File: src/rtl/led_panel_pkg.sv
// Shared definitions for the LED panel scan path: sequencer states, blanking
// length and the bit positions of the two pixels packed in a framebuffer word.
package led_panel_pkg;

    typedef enum logic [3:0] {
        IDLE,
        SH_ADDR,
        SH_DATA,
        SH_CLK,
        LATCH,
        LATCH_WAIT,
        BLANK,
        ROW_SET,
        DISPLAY
    } scan_state_t;

    localparam int BLANK_CYCLES = 4;

    localparam int PIX_W  = 6;
    localparam int PIX_R1 = 5;
    localparam int PIX_G1 = 4;
    localparam int PIX_B1 = 3;
    localparam int PIX_R2 = 2;
    localparam int PIX_G2 = 1;
    localparam int PIX_B2 = 0;

endpackage

File: src/rtl/led_scan_sequencer_if.sv
// Pulse handshake between the scan sequencer and the latch/OE timing controller.
interface led_scan_sequencer_if;

    logic latch_cmd_start;
    logic delay_start;
    logic oe_enable;
    logic oe_disable;
    logic latch_done;
    logic delay_done;

    modport master (
        output latch_cmd_start, delay_start, oe_enable, oe_disable,
        input  latch_done, delay_done
    );

    modport slave (
        input  latch_cmd_start, delay_start, oe_enable, oe_disable,
        output latch_done, delay_done
    );

endinterface

File: src/rtl/led_scan_sequencer.sv
// Row scan sequencer for a HUB75-style panel: shifts one row, latches, blanks,
// switches the row address and displays. SCAN_ANTI_GHOST_EN stretches blanking.
module led_scan_sequencer
    import led_panel_pkg::*;
#(
    parameter int COLS = 64,
    parameter int ROWS = 16,
    localparam int COL_W = $clog2(COLS),
    localparam int ROW_W = $clog2(ROWS)
) (
    input  logic                   clk,
    input  logic                   rst,
    input  logic                   enable,
    output logic [ROW_W+COL_W-1:0] fb_addr,
    input  logic [PIX_W-1:0]       fb_rdata,
    output logic [PIX_W-1:0]       rgb,
    output logic                   sclk,
    output logic [ROW_W-1:0]       row_addr,
    output logic                   busy,
    output logic                   frame_done,
    led_scan_sequencer_if.master   tc
);

    scan_state_t      state, state_nxt;
    logic [COL_W-1:0] col;
    logic [ROW_W-1:0] shift_row;
    logic             col_last;
    logic             row_last;
    logic             blank_last;

`ifdef SCAN_ANTI_GHOST_EN
    localparam int BLK_W = $clog2(BLANK_CYCLES);
    logic [BLK_W-1:0] blank_cnt;

    assign blank_last = (blank_cnt == BLK_W'(BLANK_CYCLES - 1));
`else
    assign blank_last = 1'b1;
`endif

    assign col_last = (col == COL_W'(COLS - 1));
    assign row_last = (shift_row == ROW_W'(ROWS - 1));
    assign fb_addr  = {shift_row, col};

    always_ff @(posedge clk) begin
        if (rst) state <= IDLE;
        else     state <= state_nxt;
    end

    always_comb begin
        state_nxt          = state;
        sclk               = 1'b0;
        tc.latch_cmd_start = 1'b0;
        tc.delay_start     = 1'b0;
        tc.oe_enable       = 1'b0;
        tc.oe_disable      = 1'b0;
        busy               = (state != IDLE);
        frame_done         = 1'b0;
        case (state)
            IDLE:       if (enable) state_nxt = SH_ADDR;
            SH_ADDR:    state_nxt = SH_DATA;
            SH_DATA:    state_nxt = SH_CLK;
            SH_CLK: begin
                sclk      = 1'b1;
                state_nxt = col_last ? LATCH : SH_ADDR;
            end
            LATCH: begin
                tc.latch_cmd_start = 1'b1;
                state_nxt          = LATCH_WAIT;
            end
            LATCH_WAIT: if (tc.latch_done) state_nxt = BLANK;
            BLANK: begin
`ifdef SCAN_ANTI_GHOST_EN
                tc.oe_disable = (blank_cnt == '0);
`else
                tc.oe_disable = 1'b1;
`endif
                if (blank_last) state_nxt = ROW_SET;
            end
            ROW_SET: begin
                tc.oe_enable   = 1'b1;
                tc.delay_start = 1'b1;
                state_nxt      = DISPLAY;
            end
            DISPLAY: begin
                if (tc.delay_done) begin
                    frame_done = row_last;
                    state_nxt  = enable ? SH_ADDR : IDLE;
                end
            end
            default:    state_nxt = IDLE;
        endcase
    end

    // Row address only moves while OE is off: the last blank cycle with
    // anti-ghosting, otherwise the ROW_SET cycle right after oe_disable.
    always_ff @(posedge clk) begin
        if (rst) begin
            col       <= '0;
            shift_row <= '0;
            row_addr  <= '0;
            rgb       <= '0;
        end else begin
            case (state)
                IDLE:    col <= '0;
                SH_DATA: rgb <= fb_rdata;
                SH_CLK:  col <= col_last ? '0 : col + COL_W'(1);
                LATCH:   rgb <= '0;
`ifdef SCAN_ANTI_GHOST_EN
                BLANK:   if (blank_last) row_addr <= shift_row;
`else
                ROW_SET: row_addr <= shift_row;
`endif
                DISPLAY: begin
                    if (tc.delay_done)
                        shift_row <= row_last ? '0 : shift_row + ROW_W'(1);
                end
                default: ;
            endcase
        end
    end

`ifdef SCAN_ANTI_GHOST_EN
    always_ff @(posedge clk) begin
        if (rst)                         blank_cnt <= '0;
        else if (state == BLANK)         blank_cnt <= blank_last ? '0 : blank_cnt + BLK_W'(1);
        else                             blank_cnt <= '0;
    end
`endif

endmodule

File: src/flat_wrapper.sv
// flat-port wrapper written by rule: the top's interface ports become plain ports
module led_scan_sequencer_flat import led_panel_pkg::*;
#(
    parameter int COLS = 64,
    parameter int ROWS = 16,
    localparam int COL_W = $clog2(COLS),
    localparam int ROW_W = $clog2(ROWS)
)
  (clk, rst, enable, fb_addr, fb_rdata, rgb, sclk, row_addr, busy, frame_done, tc_latch_cmd_start, tc_delay_start, tc_oe_enable, tc_oe_disable, tc_latch_done, tc_delay_done);
  led_scan_sequencer_if tc_i ();
  input  logic clk;
  input  logic rst;
  input  logic enable;
  output logic [ROW_W+COL_W-1:0] fb_addr;
  input  logic [PIX_W-1:0] fb_rdata;
  output logic [PIX_W-1:0] rgb;
  output logic sclk;
  output logic [ROW_W-1:0] row_addr;
  output logic busy;
  output logic frame_done;
  output wire logic [$bits(tc_i.latch_cmd_start)-1:0] tc_latch_cmd_start;
  output wire logic [$bits(tc_i.delay_start)-1:0] tc_delay_start;
  output wire logic [$bits(tc_i.oe_enable)-1:0] tc_oe_enable;
  output wire logic [$bits(tc_i.oe_disable)-1:0] tc_oe_disable;
  input wire logic [$bits(tc_i.latch_done)-1:0] tc_latch_done;
  input wire logic [$bits(tc_i.delay_done)-1:0] tc_delay_done;
  assign tc_latch_cmd_start = tc_i.latch_cmd_start;
  assign tc_delay_start = tc_i.delay_start;
  assign tc_oe_enable = tc_i.oe_enable;
  assign tc_oe_disable = tc_i.oe_disable;
  assign tc_i.latch_done = tc_latch_done;
  assign tc_i.delay_done = tc_delay_done;
  led_scan_sequencer #(.COLS(COLS), .ROWS(ROWS)) u_core (.clk(clk), .rst(rst), .enable(enable), .fb_addr(fb_addr), .fb_rdata(fb_rdata), .rgb(rgb), .sclk(sclk), .row_addr(row_addr), .busy(busy), .frame_done(frame_done), .tc(tc_i));
endmodule
File: config.mk
export PLATFORM = ihp-sg13g2
export DESIGN_NAME = led_scan_sequencer_flat
export DESIGN_NICKNAME = d
export VERILOG_FILES = /design/src/rtl/led_panel_pkg.sv /design/src/rtl/led_scan_sequencer_if.sv /design/src/rtl/led_scan_sequencer.sv /design/src/flat_wrapper.sv
export SDC_FILE = /design/constraint.sdc
export NUM_CORES = 1
export LEC_CHECK = 0
export BUFFER_PORTS_ARGS = -buffer_cell sg13g2_buf_2
export CAP_MARGIN = 20
export CORE_UTILIZATION = 57
export CTS_BUF_LIST = sg13g2_buf_16
export CTS_CLUSTER_SIZE = 7
export DETAILED_ROUTE_END_ITERATION = 8
export PLACE_DENSITY = 0.86
export SLEW_MARGIN = 5
export SYNTH_ARGS = -nofsm -noshare
export SYNTH_HDL_FRONTEND = slang
export SYNTH_SLANG_ARGS = --single-unit
File: constraint.sdc
create_clock -name clk -period 1.8 [get_ports clk]
set_input_delay 0.36 -clock clk [delete_from_list [all_inputs] [get_ports clk]]
set_output_delay 0.36 -clock clk [all_outputs]
set_load 0.01 [all_outputs]
==> reports/qor.yml, run 1 <==
global_routing:
  grt_pass1_vias: 1271
  grt_max_degree: 9
  grt_pass1_wl_um: 8040
  grt_usage: 0.0742
  antenna_found_initial: 0
  grt_overflow_total: 0
clock_tree:
  cts.path.max_buffers: 2
  cts_tree: "built"
  root_buffer: "buf_16"
  insertion_delay_ps: 130
  h-tree-depth: 2
  cts_setup_buffers: 0
  cts_buffers: 5
  postCtsResizedCells: 0
  postCtsHoldBufs: 0
  clock_sinks: 24
  path_clk_slew_ps: 20
sta:
  max_freq_ghz: 0.700
  hold_violations: 0
  setup_viol_count_final: 0
  fin_tns_setup_ps: 0
  finalClockSkew_ps: 1.73
  fin_crit_sh: 0.794
  slew_headroom: 0.902
  worst_pin_slew_ps: 247
  drv_fanout: 0
  rsz0062_at_grt: "false"
  slew_viol_final: 0
  holdWs_ps: 311
  period_needed_ps: 1430
worst_setup_path:
  r2r_end: "u_core.col[1]$_SDFFE_PP0P_"
  crit_required_ps: 1440
  crit_fanout: 8
  setup.worst_path.start_class: "register"
  ff2ff_path_depth: 5
  crit_type: "reg -> out"
  rr_startpoint: "u_core.state[1]$_SDFFE_PP0P_"
  r2r_slack_ps: 570
  crit_arrival_ps: 1070
  cp-end-kind: "primary output"
power:
  comb_power_share: 0.114
  switching_power_w: 0.000280
  p_total_w: 0.00150
  leakage_nw: 70.3
  pwr_density_cell_mw_per_mm2: 485
  ir_drop_v: 0.00452
  clkPwrFrac: 0.371
  intPower_w: 0.00122
  netSwitchingFraction: 0.187
  p_seq_frac: 0.515
detailed_routing:
  drt.antenna.violating_nets: 0
  vias_per_cell: 5.82
  vias: 1281
  drt-pass1-iter-count: 4
  drtIter0Drc: 108
  drc: 0
  wl_per_cell_um: 22.4
  drt_wl_total_um: 4930
run:
  drv_cap: 0
cells_and_area:
  fin_nets: 233
  n_antenna_cell: 0
  n_fill_cell: 174
  fin_cells: 220
  drive_above_1_share: 0.223
  area_growth_pct: 28.5
floorplanning:
  die_w_um: 100
  num_rows: 16
  coreArea_mm2: 0.00392
  io_pins: 38
  die_h_um: 100
  taps: 0
  initial_utilization: 0.616
  die_area_mm2: 0.0100
logic_synthesis:
  synthXorXnorAreaFrac: 0.0361
  synth_seq_cells: 24
  synthTopCellsByCount: "dfrbpq_1, nor2_1, o21ai_1"
  synth_top_area_cell: "dfrbpq_1"
  ys_seq_area_frac: 0.487
  syn_inst: 156
  yosys-top-cells-area: "dfrbpq_1, o21ai_1, nor2_1"
  synthSimpleGateAreaFrac: 0.266
  synth_comb_area_leader: "simple AND/OR/NAND/NOR gates"
  yosysWarnings: 1
  synth_ff_type: "dfrbpq_1"
  avgSynthCellArea_um2: 15.5
  yosysMostFrequentCell: "dfrbpq_1"
  netlist_area_mm2: 0.00241
  synth_compound_area_frac: 0.156
  synth.top_cell.area_share: 0.487
  synth.distinct_cells: 28
  synthMuxAreaShare: 0
placement:
  port_buffers: 37
  dp_hpwl_um: 3740
  placed_cells: 215
  place_congestion: 0.522
min_path:
  hp-start: "u_core.row_addr[0]$_SDFFE_PP0P_"
  min_to: "u_core.row_addr[0]$_SDFFE_PP0P_"
  hp-class: "reg -> reg"
  holdPathStages: 2
run_status:
  status: "complete, no violations"
[worst max-delay path, stage by stage, from the launching register on]
cell and delay, ps:
dfrbpq_1 270, nand2b_1 210, buf_1 170, nor2_2 160, buf_2 130
[layout by cell type, fill, tap and decap left out, types with 4 or more instances in the layout]
cell type	netlist	final
buf_2	2	37
dfrbpq_1	24	24
tiehi	1	24
nor2_1	19	19
o21ai_1	16	16
nand2_1	13	13
a21oi_1	12	12
nand2b_1	10	10
a22oi_1	10	10
buf_1	3	7
inv_1	6	6
nor3_1	6	6
buf_16	0	5
nand4_1	4	4
nand3_1	4	4
[cell families after synthesis]
family | count (synthesis)
flip-flops | 24
buffers and inverters | 14
AND/OR/NAND/NOR | 72
XOR/XNOR | 6
AO/OA/AOI/OAI | 39
other | 1
[per-stage QoR]
stage                     cell area [µm²]  worst slack (ps)   util
after CTS                            3100               375  0.791
final                                3100               371  0.791
after global routing                 3100               285  0.791
after floorplan                      2580               706      -
after global placement               2870               548  0.733
after detailed placement             2870               524  0.733
[cell type report]
class                   count  area [µm²]  area share
flip-flops and latches     24        1180       0.379
multi-input cells         117        1100       0.356
repair buffers             44         386       0.125
clock buffers               5         227      0.0731
tie cells                  24         174      0.0562
inverters                   6        32.7      0.0105
[how the worst max path moves through the flow]
| stage | start | end | depth (start not counted) |
|---|---|---|---|
| floorplan | tc_delay_done | frame_done | 3 |
| global placement | tc_delay_done | frame_done | 5 |
| CTS | u_core.state[0]$_SDFFE_PP0P_ | sclk | 4 |
| finish | u_core.state[0]$_SDFFE_PP0P_ | sclk | 4 |
| global route | u_core.state[0]$_SDFFE_PP0P_ | sclk | 4 |
| detailed placement | u_core.state[0]$_SDFFE_PP0P_ | sclk | 4 |
[sequential cells by signal, summed over array words and instances (netlist names)]
register,cells
u_core.col,6
u_core.state,4
u_core.rgb,6
u_core.row_addr,4
u_core.shift_row,4
[power groups by stage]
stage / clock [W] / combinational [W] / sequential, W
floorplan: 0 / 0.000121 / 0.000777
global placement: 0 / 0.000159 / 0.000778
detailed placement: 0 / 0.000164 / 0.000780
CTS: 0.000564 / 0.000168 / 0.000774
global route: 0.000587 / 0.000191 / 0.000777
finish: 0.000558 / 0.000171 / 0.000775
[layer usage]
layer / wire [µm] / track usage / vias up
Metal2: 2790 / 0.208 / 576
Metal4: 143 / 0 / 0
Metal1: - / - / 664
Metal5: 0 / 0 / -
Metal3: 2000 / 0.102 / 41
No activity file was read; power rests on OpenSTA's default activity.
==> inputs of run 2 (changes only) <==
- CORE_UTILIZATION: 57 -> 48
- PLACE_DENSITY: 0.86 -> 0.77
- clock period: 1.8 -> 1.3 ns (I/O delays scaled with it)
==> run 2 against run 1 <==
  * Wire length decreased by 2.9%
  * Flip-flop and latch count unchanged
  * Clock-buffer cell count unchanged
  * Sequential share of layout area decreased by 0.089 points
==> reports/qor.yml, run 2 (synthesis results as in run 1) <==
placement:
  placed_cells: 216
  placed_area_mm2: 0.00288
  port_buffers: 37
  place_congestion: 0.527
  dp_hpwl_um: 3740
detailed_routing:
  vias: 1279
  wl_per_cell_um: 21.7
  drt.antenna.violating_nets: 0
  vias_per_cell: 5.79
  drt_wl_total_um: 4790
  drt-pass1-iter-count: 4
  drtIter0Drc: 137
  drc: 0
power:
  pwr_density_cell_mw_per_mm2: 669
  ir_drop_v: 0.00809
  leakage_nw: 122
  p_total_w: 0.00208
sta:
  hold_violations: 0
  worst_pin_slew_ps: 248
  slew_headroom: 0.901
  holdWs_ps: 301
  setup_viol_count_final: 0
  drv_fanout: 0
  period_needed_ps: 1210
  max_freq_ghz: 0.825
  slew_viol_final: 0
  fin_crit_sh: 0.933
  finalClockSkew_ps: 2.06
  rsz0062_at_grt: "true"
floorplanning:
  die_w_um: 106
  die_area_mm2: 0.0112
  taps: 0
  die_h_um: 106
  num_rows: 18
  initial_utilization: 0.503
  coreArea_mm2: 0.00480
  io_pins: 38
worst_setup_path:
  cp_slowest_cell: "dfrbpq_1"
  setup.worst_path.start_class: "register"
  cp-end-kind: "primary output"
  crit_required_ps: 1040
  path_cells: "nand2b_1, nor2_2, buf_2"
  path_buf_inv: 1
  cpLargestDelayFamily: "simple AND/OR/NAND/NOR gates"
  rr_startpoint: "u_core.state[0]$_SDFFE_PP0P_"
  crit_fanout: 8
  startpoint: "u_core.state[0]$_SDFFE_PP0P_"
  max_stage_delay_ps: 270
  crit_type: "reg -> out"
  crit_arrival_ps: 950
cells_and_area:
  mostFrequentLayoutCells: "buf_2, dfrbpq_1, tiehi"
  n_antenna_cell: 0
  fin_nets: 234
  fin_cells: 221
  largestRegisters: "u_core.col (6), u_core.rgb (6)"
  drive_above_1_share: 0.222
  postLayoutCoreUtil: 0.647
  final_common_cell: "buf_2"
  area_growth_pct: 28.8
  stdcell_area_mm2: 0.00311
run:
  drv_cap: 0
global_routing:
  grt_pass1_wl_um: 7540
  grt_pass1_vias: 1220
  grt_overflow_total: 0
  antenna_found_initial: 0
  grt_usage: 0.0636
  grt_max_degree: 9
clock_tree:
  insertion_delay_ps: 130
  cts_tree: "built"
  path_clk_slew_ps: 20
  clock_sinks: 24
  cts_buffers: 5
  h-tree-depth: 2
  root_buffer: "buf_16"
  postCtsHoldBufs: 0
  postCtsResizedCells: 0
  cts.path.max_buffers: 2
min_path:
  hp-class: "in -> reg"
  hp-start: "rst"
run_status:
  status: "complete, no violations"
==> run 2: path summary, 6_finish.rpt <==
check,cells past startpoint,to,slack [ps]
max,3,sclk,90
min reg2reg,2,u_core.row_addr[3]$_SDFFE_PP0P_,310
min,2,u_core.col[1]$_SDFFE_PP0P_,300
max reg2reg,5,u_core.col[1]$_SDFFE_PP0P_,210
==> run 2: worst register-to-register path, delay by kind of cell (launching register included) <==
kind            cells  stage delay (ps)
compound gates      2              160
flops               1              270
simple gates        2              380
buf+inv             1              160
==> run 2: metrics by stage <==
| stage | TNS, ps | setup WS, ps |
|---|---|---|
| after global routing | -7.15 | -4.09 |
| after detailed placement | 0 | 230 |
| final | 0 | 87.3 |
| after global placement | 0 | 247 |
| after floorplan | 0 | 381 |
| after CTS | 0 | 76.9 |
==> run 2: cell type report <==
| cell class | instances | area, µm² |
|---|---|---|
| flip-flops and latches | 24 | 1180 |
| repair buffers | 45 | 394 |
| clock buffers | 5 | 227 |
| fillers | 260 | 1690 |
| multi-input cells | 117 | 1100 |
| tie cells | 24 | 174 |
| inverters | 6 | 32.7 |
==> run 2: timing repair <==
action | 4_1_cts | 5_1_grt
setup buffers | 0 | 0
hold endpoints to repair | 0 | 0
setup endpoints to repair | 0 | 2
==> run 2: layer usage <==
layer / track usage / vias up / wire length (µm)
Metal4: 0 / 4 / 170
Metal3: 0.0944 / 49 / 1920
Metal2: 0.169 / 563 / 2690
Metal5: 0 / - / 10
Metal1: - / 663 / -
==> run 2: report_power, final <==
group          total (W)  switching (W)  internal, W
clock           0.000772       0.000212     0.000559
combinational   0.000238       0.000146    0.0000910
sequential       0.00107      0.0000271      0.00104
==> inputs of run 3 (changes only) <==
- CORE_UTILIZATION: 48 -> 53
- PLACE_DENSITY: 0.77 -> 0.81
- clock period: 1.3 -> 1.2 ns (I/O delays scaled with it)
==> run 3 against run 2 <==
  * Die area fell by 6.4%
  * Cell area rose by 1.6%
  * Sequential power rose by 8%
  * Utilization rose by 8.4 points
  * Clock power rose by 8.2%
  * First-iteration DRC count fell by 45%
  * Flip-flop and latch count did not move
  * Sequential share of layout area fell by 0.49 points
  * Worst hold slack got worse by 7.8 ps
  * Global-route usage rose by 0.48 points
  * Critical path type unchanged
  * Highest routed layer is now Metal4
==> reports/qor.yml, run 3 (synthesis results as in run 1) <==
placement:
  port_buffers: 37
  place_congestion: 0.560
  placed_cells: 217
  dp_hpwl_um: 3790
run:
  drv_cap: 0
sta:
  fin_crit_sh: 0.921
  fin_tns_setup_ps: 0
  finalClockSkew_ps: 1.70
  slew_viol_final: 0
  setup_viol_count_final: 0
  slew_headroom: 0.905
  worst_pin_slew_ps: 238
  drv_fanout: 0
  period_needed_ps: 1110
  max_freq_ghz: 0.905
  hold_violations: 0
cells_and_area:
  multi_input_area_mm2: 0.00111
  n_fill_cell: 203
  fin_cells: 227
  n_antenna_cell: 0
  largestRegisters: "u_core.col (6), u_core.rgb (6)"
  drive_above_1_share: 0.233
  fin_nets: 240
  final_common_cell: "buf_2"
  seqCellArea_mm2: 0.00118
  area_growth_pct: 30.9
  mostFrequentLayoutCells: "buf_2, tiehi, dfrbpq_1"
  postLayoutCoreUtil: 0.732
global_routing:
  grt_overflow_total: 0
  antenna_found_initial: 0
  grt_pass1_vias: 1297
  grt_pass1_wl_um: 8070
  grt_max_degree: 9
  grt_usage: 0.0684
floorplanning:
  die_area_mm2: 0.0105
  coreArea_mm2: 0.00432
  taps: 0
  num_rows: 17
  die_w_um: 102
  initial_utilization: 0.559
  die_h_um: 102
  io_pins: 38
clock_tree:
  cts.path.max_buffers: 2
  postCtsHoldBufs: 0
  insertion_delay_ps: 130
  path_clk_slew_ps: 20
  h-tree-depth: 2
  cts_tree: "built"
  root_buffer: "buf_16"
  clock_sinks: 24
  cts_buffers: 5
worst_setup_path:
  cp-end-kind: "primary output"
  setup.worst_path.start_class: "register"
  crit_arrival_ps: 870
  crit_fanout: 7
  cp_slowest_cell: "dfrbpq_1"
  path_cells: "nor3_2, nand4_1, nor2_1, buf_2"
  crit_required_ps: 960
  path_buf_inv: 1
  max_stage_delay_ps: 230
  crit_type: "reg -> out"
  cpLargestDelayFamily: "simple AND/OR/NAND/NOR gates"
detailed_routing:
  drt_wl_total_um: 4840
  drtIter0Drc: 76
  vias_per_cell: 5.67
  wl_metal2_um: 2660
  drt-pass1-iter-count: 4
  wl_per_cell_um: 21.3
  vias: 1288
  drc: 0
  metal4WireLength_um: 175
  drt.antenna.violating_nets: 0
  wl_metal3_um: 2010
power:
  switching_power_w: 0.000422
  clkPwrFrac: 0.368
  ir_drop_v: 0.00726
  p_total_w: 0.00227
  netSwitchingFraction: 0.186
  pwr_density_cell_mw_per_mm2: 718
  leakage_nw: 92.0
  intPower_w: 0.00185
  p_seq_frac: 0.513
  comb_power_share: 0.119
run_status:
  status: "complete, no violations"
min_path:
  hp-class: "in -> reg"
run 3: final cells by class:
class / instances / area share
sequential: 24 / 0.373
tie: 24 / 0.0551
inverter: 6 / 0.0103
clock buffer: 5 / 0.0718
timing repair buffer: 51 / 0.139
multi-input combinational: 117 / 0.350
run 3: path summary, 6_finish.rpt:
path / cells after the start / startpoint / end / slack (ps)
worst max register to register: 6 / u_core.state[1]$_SDFFE_PP0P_ / u_core.row_addr[0]$_SDFFE_PP0P_ / 190
worst min register to register: 1 / u_core.state[3]$_SDFFE_PP0P_ / u_core.state[1]$_SDFFE_PP0P_ / 310
worst max-delay path: 4 / u_core.state[1]$_SDFFE_PP0P_ / frame_done / 90
worst min-delay path: 2 / rst / u_core.col[1]$_SDFFE_PP0P_ / 290
run 3: metrics by stage:
step,instance area (µm²),setup WS (ps),hold slack (ps)
2_1_floorplan,2580,301,299
3_3_place_gp,2890,178,302
3_5_place_dp,2890,141,307
4_1_cts,3130,40.6,291
5_1_grt,3160,-12.1,299
6_report,3160,94.5,293
run 3: repair_timing:
| item | 4_1_cts | 5_1_grt |
|---|---|---|
| resized for setup | 0 | 3 |
| endpoints found under the setup margin | 3 | 4 |
| pin swaps | 0 | 2 |
| setup buffers | 2 | 3 |
run 3: metal layers:
| metal | vias to the layer above | part of all wire | global-route usage |
|---|---|---|---|
| Metal5 | - | 0 | 0 |
| Metal4 | 0 | 0.036 | 0 |
| Metal3 | 50 | 0.41 | 0.100 |
| Metal2 | 557 | 0.55 | 0.185 |
| Metal1 | 681 | - | - |
run 3: power by group through the flow:
stage	clock network, W	logic [W]	registers [W]
final	0.000835	0.000270	0.00116
after global routing	0.000883	0.000302	0.00117
after CTS	0.000848	0.000265	0.00116
after detailed placement	0	0.000257	0.00117
after global placement	0	0.000249	0.00117
after floorplan	0	0.000182	0.00117
